`config.mk`:
```
export PLATFORM = ihp-sg13g2
export DESIGN_NAME = countdown_ctrl
export DESIGN_NICKNAME = d
export VERILOG_FILES = /design/src/rtl/countdown_ctrl.sv
export SDC_FILE = /design/constraint.sdc
export NUM_CORES = 1
export LEC_CHECK = 0
export BUFFER_PORTS_ARGS = -buffer_cell sg13g2_buf_2
export CAP_MARGIN = 10
export CORE_MARGIN = 22
export CORE_UTILIZATION = 60
export DETAILED_ROUTE_END_ITERATION = 6
export PLACE_DENSITY = 0.82
export SLEW_MARGIN = 20
export SYNTH_ARGS = -nofsm -noshare
export SYNTH_HDL_FRONTEND = slang
export SYNTH_SLANG_ARGS = --single-unit
```
`constraint.sdc`:
```
create_clock -name clock -period 2.32 [get_ports clock]
set_input_delay 0.464 -clock clock [delete_from_list [all_inputs] [get_ports clock]]
set_output_delay 0.464 -clock clock [all_outputs]
set_load 0.01 [all_outputs]
```
`src/rtl/countdown_ctrl.sv`:
```
// -----------------------------------------------------------------------------
// countdown_ctrl
//   Sequences the two-digit BCD countdown (tens + units) of the timer datapath.
//   A preset is loaded and clamped to legal BCD digits. Once started, the count
//   decrements once per prescaled tick, with a borrow from units into tens.
//   The countdown can be paused, resumed or stopped, and it flags the 00 end
//   condition.
//
// Parameters
//   CLK_DIV   clock cycles per countdown tick (>= 2)
//   TENS_MAX  highest legal tens digit (0..9)
//
// Ports
//   clock         in   1  system clock, rising edge
//   reset_n       in   1  synchronous reset, active-low
//   load          in   1  pulse: capture preset_* digits (IDLE/DONE only)
//   start         in   1  pulse: start countdown / resume from pause
//   pause         in   1  pulse: freeze countdown
//   stop          in   1  pulse: abort, clear to 00
//   preset_units  in   4  BCD units preset
//   preset_tens   in   4  BCD tens preset
//   bcd_units     out  4  current units digit
//   bcd_tens      out  4  current tens digit
//   running       out  1  high in RUN
//   paused        out  1  high in PAUSE
//   done          out  1  one-cycle pulse when the count reaches 00 in RUN
//   K_end         out  1  level: count == 00 (combinational)
// -----------------------------------------------------------------------------
module countdown_ctrl #(
   parameter int unsigned CLK_DIV  = 50_000_000,
   parameter int unsigned TENS_MAX = 1
) (
   input  logic       clock,
   input  logic       reset_n,
   input  logic       load,
   input  logic       start,
   input  logic       pause,
   input  logic       stop,
   input  logic [3:0] preset_units,
   input  logic [3:0] preset_tens,
   output logic [3:0] bcd_units,
   output logic [3:0] bcd_tens,
   output logic       running,
   output logic       paused,
   output logic       done,
   output logic       K_end
);

   localparam int unsigned   PW         = $clog2(CLK_DIV);
   localparam logic [PW-1:0] PRESC_LAST = PW'(CLK_DIV - 1);
   localparam logic [3:0]    TENS_LIM   = 4'(TENS_MAX);

   typedef enum logic [1:0] {
      IDLE,
      RUN,
      PAUSE,
      DONE
   } state_e;

   state_e        state_q, state_d;
   logic [3:0]    units_q, units_d;
   logic [3:0]    tens_q,  tens_d;
   logic [PW-1:0] presc_q, presc_d;
   logic          running_q, running_d;
   logic          paused_q,  paused_d;
   logic          done_q,    done_d;

   logic [3:0] load_units, load_tens;
   logic [3:0] dec_units,  dec_tens;
   logic       count_zero, dec_zero, tick;

   // Each preset digit is clamped to its own legal maximum.
   assign load_units = (preset_units > 4'd9)   ? 4'd9     : preset_units;
   assign load_tens  = (preset_tens  > TENS_LIM) ? TENS_LIM : preset_tens;

   assign count_zero = (units_q == 4'd0) && (tens_q == 4'd0);

   // A decrement from 00 cannot occur: RUN is only entered with a non-zero
   // count, and it is left for DONE as soon as the count reaches 00.
   assign dec_units = (units_q == 4'd0) ? 4'd9 : units_q - 4'd1;
   assign dec_tens  = (units_q == 4'd0) ? tens_q - 4'd1 : tens_q;
   assign dec_zero  = (dec_units == 4'd0) && (dec_tens == 4'd0);

   assign tick = (state_q == RUN) && (presc_q == PRESC_LAST);

   always_comb begin
      state_d = state_q;
      units_d = units_q;
      tens_d  = tens_q;
      presc_d = presc_q;
      done_d  = 1'b0;

      unique case (state_q)
         IDLE: begin
            // A stop pulse in IDLE does not change anything, but it still
            // masks a load or a start in the same cycle.
            if (!stop) begin
               if (load) begin
                  units_d = load_units;
                  tens_d  = load_tens;
               end else if (start && !count_zero) begin
                  state_d = RUN;
                  presc_d = '0;
               end
            end
         end

         RUN: begin
            if (stop) begin
               state_d = IDLE;
               units_d = '0;
               tens_d  = '0;
               presc_d = '0;
            end else begin
               // The prescaler advances on every RUN cycle. This includes the
               // cycle in which a pause arrives, so a resume continues
               // exactly where the partial tick stopped.
               if (tick) begin
                  units_d = dec_units;
                  tens_d  = dec_tens;
                  presc_d = '0;
               end else begin
                  presc_d = presc_q + PW'(1);
               end
               if (tick && dec_zero) begin
                  state_d = DONE;
                  done_d  = 1'b1;
               end else if (pause) begin
                  state_d = PAUSE;
               end
            end
         end

         PAUSE: begin
            if (stop) begin
               state_d = IDLE;
               units_d = '0;
               tens_d  = '0;
               presc_d = '0;
            end else if (start) begin
               state_d = RUN;
            end
         end

         DONE: begin
            if (stop) begin
               state_d = IDLE;
               units_d = '0;
               tens_d  = '0;
               presc_d = '0;
            end else if (load) begin
               state_d = IDLE;
               units_d = load_units;
               tens_d  = load_tens;
            end
         end

         default: begin
            state_d = IDLE;
         end
      endcase

      running_d = (state_d == RUN);
      paused_d  = (state_d == PAUSE);
   end

   always_ff @(posedge clock) begin
      if (!reset_n) begin
         state_q   <= IDLE;
         units_q   <= '0;
         tens_q    <= '0;
         presc_q   <= '0;
         running_q <= 1'b0;
         paused_q  <= 1'b0;
         done_q    <= 1'b0;
      end else begin
         state_q   <= state_d;
         units_q   <= units_d;
         tens_q    <= tens_d;
         presc_q   <= presc_d;
         running_q <= running_d;
         paused_q  <= paused_d;
         done_q    <= done_d;
      end
   end

   assign bcd_units = units_q;
   assign bcd_tens  = tens_q;
   assign running   = running_q;
   assign paused    = paused_q;
   assign done      = done_q;
   assign K_end     = count_zero;

endmodule

```
==> impl_metrics.csv, run 1 <==
group,metric,value,unit
timing,rsz0062_at_grt,"false",
global_route,antenna_found_initial,0,
pwr,power.internal,1110,uW
final_layout,layout.area.seq,1910,um2
die,rows,23,
die,start_util,63.3,%
pwr,ir_drop,0.00217,V
worst_setup_path,crit_chain,"nand4_1 -> nor3_2 -> buf_1 -> buf_1 -> nand4_1 -> or3_1 -> a221oi_1",
final_layout,final_cell_mix,"39 x dfrbpq_1, 39 x tiehi, 32 x o21ai_1",
clock_network,clk_path_buf_depth,2,
run_status,status,"completed",
clock_network,root_buffer,"buf_4",
hold_path,min_path_type,"reg -> reg",
timing,hold_viol_final,0,
pwr,p_leak,0.166,uW
routing,firstDrtPassIters,4,
timing,tns,0,ns
die,die_w,135,um
pwr,p_comb_share,9.5,%
worst_setup_path,cp.required,2.41,ns
timing,slew_headroom,81.7,%
clock_network,cts_sinks,39,
worst_setup_path,critical_path.top_delay_family,"simple AND/OR/NAND/NOR gates",
yosys,syn_area,5000,um2
global_route,grt_use_total,7.71,%
timing,worstMarginPinSlew,0.458,ns
placed_design,gp_congestion,0.469,
die,num_io_pins,26,
timing,finClkSkew,0.00595,ns
yosys,synthCells,339,
routing,vias,2769,
pwr,switchingPower,233,uW
yosys,yosys_warnings,1,
routing,routedWlPerCell,23.2,um
clock_network,cts_resized,0,
worst_setup_path,cp-start-kind,"register",
pwr,switching_share,17.4,%
clock_network,clkTransAtPathRegs,0.04,ns
routing,ant_nets,0,
timing,fanout_violations,0,
clock_network,h-tree-depth,3,
routing,drcViolationCount,0,
clock_network,hold_buffers,0,
yosys,avgSynthCellArea,14.7,um2
clock_network,cts_setup_buffers,0,
clock_network,cts_tree,"built",
die,taps,0,
clock_network,clk_latency,0.22,ns
die,die_area,18300,um2
pwr,p_seq_share,69.0,%
global_route,grt_pass1_vias,2733,
final_layout,drive_gt1_share,10.1,%
timing,setup-violations-final,0,
die,die_h,135,um
yosys,synth_seq_area_share,38.3,%
final_layout,multiInputGateArea,2750,um2
run,drv_cap,0,
pwr,power.density,241,nW/um2
yosys,yosys_register_bits,39,
final_layout,num_antenna_cells,0,
timing,hold-worst-slack,0.340,ns
clock_network,cts-buffers-inserted,9,
final_layout,area_delta_synth_final,11.6,%
yosys,synth_cell_type_count,35,
routing,drt-total-wl,9670,um
placed_design,numPortBuffers,25,
timing,period_share,70.0,%
routing,vias_per_cell,6.66,
routing,drtIter0Drc,163,
global_route,overflow,0,
timing,post-route-min-period,1.62,ns
global_route,grt_max_degree,9,
worst_setup_path,max_stage_delay,0.29,ns
timing,slew_violations,0,
die,coreArea,7890,um2
timing,fmax,616,MHz
worst_setup_path,cp-end-kind,"register",
global_route,grt_pass1_wl,16000,um
worst_setup_path,crit_type,"reg -> reg",
final_layout,fillCellCount,392,
worst_setup_path,critPathMaxFanout,8,
pwr,clockPowerShare,21.5,%
worst_setup_path,crit_slowest_cell,"nand4_1",
worst_setup_path,crit_arrival,1.71,ns
worst_setup_path,critPathBufInv,2,
final_layout,fin_nets,431,
placed_design,dp_hpwl,7530,um
cell type report:
cell class,instances,area share [%]
flip-flops and latches,39,34.3
tie cells,39,5.08
multi-input cells,262,49.4
repair buffers,47,6.94
clock inverters,1,0.0977
clock buffers,9,2.34
inverters,19,1.86
kinds of logic after synthesis:
logic type	Yosys count	share of synthesized area, %
multiplexers	7	2.54
flip-flops	39	38.3
buffers and inverters	37	6.50
AND/OR/NAND/NOR	170	34.5
AO/OA/AOI/OAI	83	17.5
XOR/XNOR	2	0.581
other	1	0.145
power by group through the flow:
stage	clock network, uW	logic, uW	registers, uW
floorplan	0	88.1	938
global placement	0	123	938
detailed placement	0	124	938
CTS	304	125	926
global route	328	142	926
finish	288	128	927
layer usage:
metal	part of all wire, %	routed length, um	vias up	global-route usage [%]
Metal1	-	-	1404	-
Metal2	51	4980	1247	20.3
Metal3	43	4150	116	11.5
Metal4	5.5	535	2	0.105
Metal5	0.093	9	-	0
stage by stage:
| stage | area, um2 | setup WS (ns) | util, % | std cells | power [uW] |
|---|---|---|---|---|---|
| 2_1_floorplan | 5270 | 0.900 | - | 377 | 1030 |
| 5_1_grt | 5570 | 0.560 | 70.6 | 416 | 1400 |
| 6_report | 5570 | 0.696 | 70.6 | 416 | 1340 |
| 3_5_place_dp | 5440 | 0.670 | 68.9 | 406 | 1060 |
| 3_3_place_gp | 5440 | 0.720 | 68.9 | 406 | 1060 |
| 4_1_cts | 5570 | 0.716 | 70.6 | 416 | 1360 |
flip-flops by register name (all words and copies together), names as in the netlist:
signal and cells:
presc_q 26, bcd_units 4, state_q 2, done 1, bcd_tens 4, paused 1, running 1
path summary, 6_finish.rpt:
| check | start | to | slack (ns) | cells after the start |
|---|---|---|---|---|
| worst max-delay path | presc_q[4] | presc_q[20] | 0.70 | 7 |
| worst min-delay path | presc_q[22] | presc_q[22] | 0.34 | 2 |
| worst max register to register | presc_q[4] | presc_q[20] | 0.70 | 7 |
| worst min register to register | presc_q[22] | presc_q[22] | 0.34 | 2 |
synthesized netlist by cell type:
cell / n / share of area, %
mux2_1: 7 / 2.5
or2_1: 4 / 0.73
xor2_1: 1 / 0.29
buf_2: 6 / 1.1
nor2b_1: 3 / 0.54
tiehi: 1 / 0.15
a21oi_2: 1 / 0.29
o21ai_1: 32 / 5.8
nand2_1: 19 / 2.8
inv_1: 19 / 2.1
nor3_2: 1 / 0.33
nor4_2: 2 / 0.87
dfrbpq_1: 39 / 38
buf_1: 6 / 0.87
buf_8: 4 / 1.9
a22oi_1: 6 / 1.3
nand2b_1: 7 / 1.3
buf_4: 2 / 0.58
a221oi_1: 12 / 3.5
or4_1: 5 / 1.5
xnor2_1: 1 / 0.29
and4_2: 2 / 0.65
a21oi_1: 21 / 3.8
nand3_1: 22 / 4.0
or3_1: 15 / 3.8
nor2_1: 24 / 3.5
and2_1: 8 / 1.5
nor3_1: 10 / 1.8
nor4_1: 10 / 2.2
nand4_1: 20 / 4.4
nand3b_1: 7 / 1.8
and4_1: 3 / 0.87
and3_1: 6 / 1.5
or3_2: 2 / 0.58
a21o_1: 11 / 2.8
worst min-delay path: cells and delay by family (launching register included):
| kind | cells | cell delay [ns] |
|---|---|---|
| flops | 1 | 0.20 |
| simple gates | 2 | 0.11 |
Power figures use the tool's default switching activity.
==> run 2, diff against run 1 <==
--- a/config.mk
+++ b/config.mk
@@ -8,9 +8,9 @@
 export BUFFER_PORTS_ARGS = -buffer_cell sg13g2_buf_2
 export CAP_MARGIN = 10
 export CORE_MARGIN = 22
-export CORE_UTILIZATION = 60
+export CORE_UTILIZATION = 55
 export DETAILED_ROUTE_END_ITERATION = 6
-export PLACE_DENSITY = 0.82
+export PLACE_DENSITY = 0.79
 export SLEW_MARGIN = 20
 export SYNTH_ARGS = -nofsm -noshare
 export SYNTH_HDL_FRONTEND = slang
==> constraint.sdc (replaced) <==
create_clock -name clock -period 1.43 [get_ports clock]
set_input_delay 0.286 -clock clock [delete_from_list [all_inputs] [get_ports clock]]
set_output_delay 0.286 -clock clock [all_outputs]
set_load 0.01 [all_outputs]
==> run 2 against run 1 <==
Compared with the run above:
- hold slack got worse by 0.042 ns
- fmax rose by 20%
- flip-flop and latch count did not move
- setup slack got worse by 0.62 ns
- global-route usage fell by 0.19 points
- power rose by 66%
- cell count rose by 11%
==> impl_metrics.csv, run 2 (synthesis gave the netlist of run 1 again) <==
group,metric,value,unit
placed_design,dp_hpwl,8200,um
clock_network,clkTransAtPathRegs,0.05,ns
final_layout,final_common_cell,"buf_1",
clock_network,cts-buffers-inserted,9,
global_route,grt_max_degree,9,
final_layout,largest_reg_flops,26,
worst_setup_path,cp.required,1.53,ns
global_route,grt_use_total,7.52,%
routing,wl_metal3,4380,um
clock_network,cts_sinks,39,
clock_network,clk_path_buf_depth,2,
final_layout,num_antenna_cells,0,
worst_setup_path,worstReg2RegEnd,"presc_q[21]",
die,rows,25,
routing,vias_per_cell,6.49,
hold_path,min_path_type,"in -> reg",
routing,wl_metal2,5450,um
placed_design,numPortBuffers,25,
worst_setup_path,cp-start-kind,"register",
clock_network,clk_latency,0.23,ns
pwr,power.density,373,nW/um2
worst_setup_path,critical_path_depth,7,
die,start_util,55.6,%
worst_setup_path,reg2reg_setup_slack,0.07,ns
routing,drt-total-wl,10600,um
routing,drcViolationCount,0,
worst_setup_path,rr_startpoint,"presc_q[12]",
routing,vias,2984,
die,taps,0,
timing,fmax,736,MHz
worst_setup_path,max_stage_delay,0.24,ns
run_status,status,"completed",
hold_path,whs_path_depth,3,
pwr,p_leak,0.211,uW
final_layout,area_delta_synth_final,19.6,%
timing,worstMarginPinSlew,0.263,ns
routing,routedWlPerCell,23.0,um
worst_setup_path,worst_r2r_path_depth,7,
worst_setup_path,critical_path.top_delay_family,"simple AND/OR/NAND/NOR gates",
worst_setup_path,crit_type,"reg -> reg",
final_layout,final_util,66.5,%
final_layout,largest-register,"presc_q",
timing,hold_viol_final,0,
final_layout,fin_nets,475,
worst_setup_path,crit_chain,"and4_1 -> nand4_1 -> buf_1 -> nor4_1 -> buf_2 -> or3_1 -> a22oi_1",
hold_path,min_from,"preset_units[1]",
final_layout,final_cell_mix,"54 x buf_1, 39 x tiehi, 37 x dfrbpq_1",
clock_network,root_buffer,"buf_4",
die,coreArea,8980,um2
die,die_h,139,um
worst_setup_path,crit_slowest_cell,"dfrbpq_1",
timing,slew_headroom,89.5,%
global_route,overflow,0,
timing,post-route-min-period,1.36,ns
routing,wl_metal4,696,um
timing,period_share,95.0,%
die,die_w,139,um
hold_path,min_to,"bcd_units[1]",
clock_network,cts_tree,"built",
worst_setup_path,cp-end-kind,"register",
pwr,ir_drop,0.00383,V
timing,hold-worst-slack,0.297,ns
worst_setup_path,crit_arrival,1.45,ns
timing,setup-violations-final,0,
routing,drtIter0Drc,247,
timing,finClkSkew,0.0112,ns
run,drv_cap,0,
global_route,grt_pass1_wl,16900,um
final_layout,drive_gt1_share,12.8,%
global_route,antenna_found_initial,0,
routing,firstDrtPassIters,4,
worst_setup_path,critPathMaxFanout,6,
clock_network,h-tree-depth,3,
timing,slew_violations,0,
worst_setup_path,critPathBufInv,2,
placed_design,gp_congestion,0.496,
timing,fanout_violations,0,
die,die_area,19400,um2
routing,ant_nets,0,
final_layout,final_cells,460,
global_route,grt_pass1_vias,2824,
die,num_io_pins,26,
placed_design,placed_cells,435,
-- run 2: metal layers --
layer | up-vias | global-route usage, % | share of wire [%]
Metal5 | - | 0 | 0.36
Metal4 | 4 | 0.0484 | 6.6
Metal3 | 123 | 10.8 | 41
Metal2 | 1360 | 20.4 | 52
Metal1 | 1497 | - | -
-- run 2: per-stage QoR --
stage / area [um2] / power (uW) / setup WS [ns] / setup TNS [ns]
6_report: 5970 / 2230 / 0.0722 / 0
5_1_grt: 5970 / 2300 / -0.0204 / -0.0239
4_1_cts: 5830 / 2230 / 0.0109 / 0
3_5_place_dp: 5680 / 1740 / 0.0154 / 0
3_3_place_gp: 5680 / 1740 / 0.0986 / 0
2_1_floorplan: 5270 / 1670 / 0.135 / 0
-- run 2: what timing repair did --
item	4_1_cts	5_1_grt
setup buffers	2	13
hold endpoints to repair	0	0
hold buffers	0	0
setup endpoints to repair	1	25
gates resized for setup	0	8
pin swaps	1	8
-- run 2: worst register-to-register path, delay by kind of cell (launching register included) --
family / cells / stage delay [ns]
AO/OA/AOI/OAI: 1 / 0.06
buffers and inverters: 2 / 0.27
flip-flops: 1 / 0.24
AND/OR/NAND/NOR: 4 / 0.65
-- run 2: worst max-delay path by stage --
| stage | startpoint | to | slack (ns) |
|---|---|---|---|
| 2_1_floorplan | presc_q[4] | bcd_units[0] | 0.13 |
| 3_3_place_gp | presc_q[4] | bcd_units[0] | 0.1 |
| 3_5_place_dp | presc_q[4] | bcd_units[0] | 0.02 |
| 4_1_cts | presc_q[12] | bcd_units[0] | 0.01 |
| 5_1_grt | presc_q[5] | presc_q[15] | -0.02 |
| 6_report | presc_q[12] | presc_q[21] | 0.07 |
-- run 2: report_power, final --
| part | total [uW] | internal, uW | switching, uW |
|---|---|---|---|
| Clock | 495 | 233 | 262 |
| Combinational | 236 | 90.2 | 146 |
| Sequential | 1500 | 1490 | 6.86 |
| Total | 2230 | 1810 | 415 |
-- run 2: area by class of cell --
| type | count | area (um2) |
|---|---|---|
| sequential | 39 | 1910 |
| tie | 39 | 283 |
| clock buffer | 9 | 131 |
| multi-input combinational | 262 | 2770 |
| clock inverter | 1 | 5.44 |
| timing repair buffer | 91 | 764 |
| fill | 465 | 3010 |
| inverter | 19 | 103 |
==> run 3, diff against run 2 <==
--- a/config.mk
+++ b/config.mk
@@ -7,10 +7,12 @@
 export LEC_CHECK = 0
 export BUFFER_PORTS_ARGS = -buffer_cell sg13g2_buf_2
 export CAP_MARGIN = 10
+export CELL_PAD_IN_SITES_DETAIL_PLACEMENT = 1
+export CELL_PAD_IN_SITES_GLOBAL_PLACEMENT = 1
 export CORE_MARGIN = 22
-export CORE_UTILIZATION = 55
+export CORE_UTILIZATION = 43
 export DETAILED_ROUTE_END_ITERATION = 6
-export PLACE_DENSITY = 0.79
+export PLACE_DENSITY = 0.78
 export SLEW_MARGIN = 20
 export SYNTH_ARGS = -nofsm -noshare
 export SYNTH_HDL_FRONTEND = slang
==> run 3 against run 2 <==
Compared with the run above:
- clock-buffer cell count is the same
- power up 0.33%
- die area increased by 19%
- critical path depth unchanged
- register-to-register slack got worse by 0.03 ns
- fmax is 1.9% lower
- via count down 0.94%
- sequential share of layout area decreased by 0.34 points
- hold slack gained 0.00059 ns
- cell count grew 1.7%
- final area increased by 1.2%
- critical endpoint is now bcd_tens[2]
- largest cell class unchanged
- largest power group unchanged
- highest routed layer unchanged
==> impl_metrics.csv, run 3 (synthesis gave the netlist of run 1 again) <==
group,metric,value,unit
run_status,status,"completed",
routing,wl_metal4,412,um
worst_setup_path,critical_path.top_delay_family,"simple AND/OR/NAND/NOR gates",
worst_setup_path,max_stage_delay,0.23,ns
final_layout,num_antenna_cells,0,
placed_design,gp_congestion,0.495,
pwr,power,2240,uW
die,die_area,23000,um2
worst_setup_path,crit_slowest_cell,"or3_1",
run,drv_cap,0,
clock_network,clk_path_buf_depth,2,
worst_setup_path,cp-end-kind,"register",
clock_network,clk_latency,0.23,ns
final_layout,final_cell_mix,"56 x buf_1, 39 x tiehi, 39 x buf_2",
final_layout,final_common_cell,"buf_1",
clock_network,root_buffer,"buf_4",
worst_setup_path,reg2reg_setup_slack,0.05,ns
global_route,overflow,0,
pwr,ir_drop,0.00399,V
final_layout,multiInputGateArea,2780,um2
die,num_io_pins,26,
hold_path,min_to,"bcd_units[1]",
die,die_h,152,um
pwr,power.density,370,nW/um2
final_layout,drive_gt1_share,14.7,%
timing,hold_viol_final,0,
clock_network,clkTransAtPathRegs,0.05,ns
routing,ant_nets,0,
timing,slew_headroom,89.6,%
final_layout,area_delta_synth_final,21.0,%
placed_design,placed_cells,443,
routing,firstDrtPassIters,4,
die,rows,28,
die,die_w,152,um
worst_setup_path,crit_arrival,1.50,ns
final_layout,fillCellCount,842,
timing,slew_violations,0,
worst_setup_path,cp.required,1.54,ns
global_route,grt_max_degree,9,
clock_network,cts_tree,"built",
hold_path,min_from,"preset_units[1]",
routing,routedWlPerCell,26.0,um
clock_network,cts-buffers-inserted,9,
routing,wl_metal2,6670,um
timing,setup-violations-final,0,
final_layout,layout.area.seq,1920,um2
timing,worstMarginPinSlew,0.260,ns
clock_network,h-tree-depth,3,
die,start_util,43.9,%
worst_setup_path,crit_chain,"and4_2 -> buf_2 -> nand4_1 -> or3_1 -> buf_1 -> or4_1 -> nand3_1",
routing,wl_metal3,5070,um
worst_setup_path,worst_r2r_path_depth,7,
global_route,grt_pass1_wl,19500,um
timing,period_share,96.8,%
routing,vias_per_cell,6.32,
pwr,p_leak,0.308,uW
worst_setup_path,crit_type,"reg -> reg",
hold_path,whs_path_depth,3,
global_route,antenna_found_initial,0,
timing,fanout_violations,0,
worst_setup_path,worstReg2RegEnd,"bcd_tens[2]",
hold_path,min_path_type,"in -> reg",
worst_setup_path,cp-start-kind,"register",
final_layout,largest_reg_flops,26,
routing,drt-total-wl,12200,um
timing,finClkSkew,0.00976,ns
worst_setup_path,critPathMaxFanout,4,
timing,rsz0062_at_grt,"true",
final_layout,largest-register,"presc_q",
routing,vias,2956,
final_layout,fin_nets,483,
die,taps,0,
timing,post-route-min-period,1.38,ns
routing,drtIter0Drc,131,
final_layout,final_cells,468,
placed_design,numPortBuffers,25,
global_route,grt_pass1_vias,3071,
placed_design,dp_hpwl,9480,um
routing,drcViolationCount,0,
die,coreArea,11400,um2
worst_setup_path,rr_startpoint,"presc_q[6]",
timing,fmax,723,MHz
clock_network,hold_buffers,0,
clock_network,cts_sinks,39,
worst_setup_path,critPathBufInv,2,
global_route,grt_use_total,7.20,%
## run 3: cell count changes in the layout (fill, tap and decap cells not counted), sizes merged
cell	previous run	this run
buf	100	108
## run 3: report_power, final
group | internal (uW) | switching [uW]
registers | 1490 | 6.76
logic | 94.9 | 158
clock network | 233 | 252
## run 3: worst max path at each step
stage	from	to	slack, ns	cells past startpoint
4_1_cts	bcd_tens[3]	presc_q[8]	0.005	7
6_report	presc_q[6]	bcd_tens[2]	0.05	7
3_5_place_dp	bcd_tens[0]	presc_q[13]	-0.08	5
5_1_grt	presc_q[6]	presc_q[23]	-0.06	7
2_1_floorplan	presc_q[4]	bcd_units[0]	0.13	6
3_3_place_gp	bcd_tens[0]	presc_q[14]	0.03	5
## run 3: final cells by class
class,instances,share of cell area (%)
tie,39,4.68
timing repair buffer,99,13.7
multi-input combinational,262,46.0
sequential,39,31.7
clock inverter,1,0.0900
inverter,19,1.71
clock buffer,9,2.16
## run 3: worst register-to-register path, delay by kind of cell, from the launching register on
family,cells,stage delay [ns]
DFF,1,0.21
and+or+nand+nor,5,0.86
buffers and inverters,2,0.20
## run 3: repair_timing
item | in CTS | in global routing
cloned | 0 | 0
resized for setup | 0 | 17
pin swaps | 3 | 6
setup buffers | 4 | 11
setup endpoints to repair | 11 | 35
## run 3: metal layers
| metal | part of all wire, % | vias up | track usage, % |
|---|---|---|---|
| Metal5 | 0.12 | - | 0 |
| Metal4 | 3.4 | 3 | 0 |
| Metal3 | 42 | 59 | 10.7 |
| Metal2 | 55 | 1379 | 19.2 |
| Metal1 | - | 1515 | - |
## run 3: stage by stage
stage                     cell area (um2)  utilization, %  hold WS [ns]  setup TNS, ns  setup slack (ns)
after floorplan                      5270               -         0.297              0             0.135
after global placement               5740            50.4         0.314              0            0.0344
after detailed placement             5740            50.4         0.331         -0.429           -0.0835
after CTS                            5900            51.9         0.282              0           0.00470
after global routing                 6050            53.1         0.306         -0.188           -0.0562
final                                6050            53.1         0.298              0            0.0462
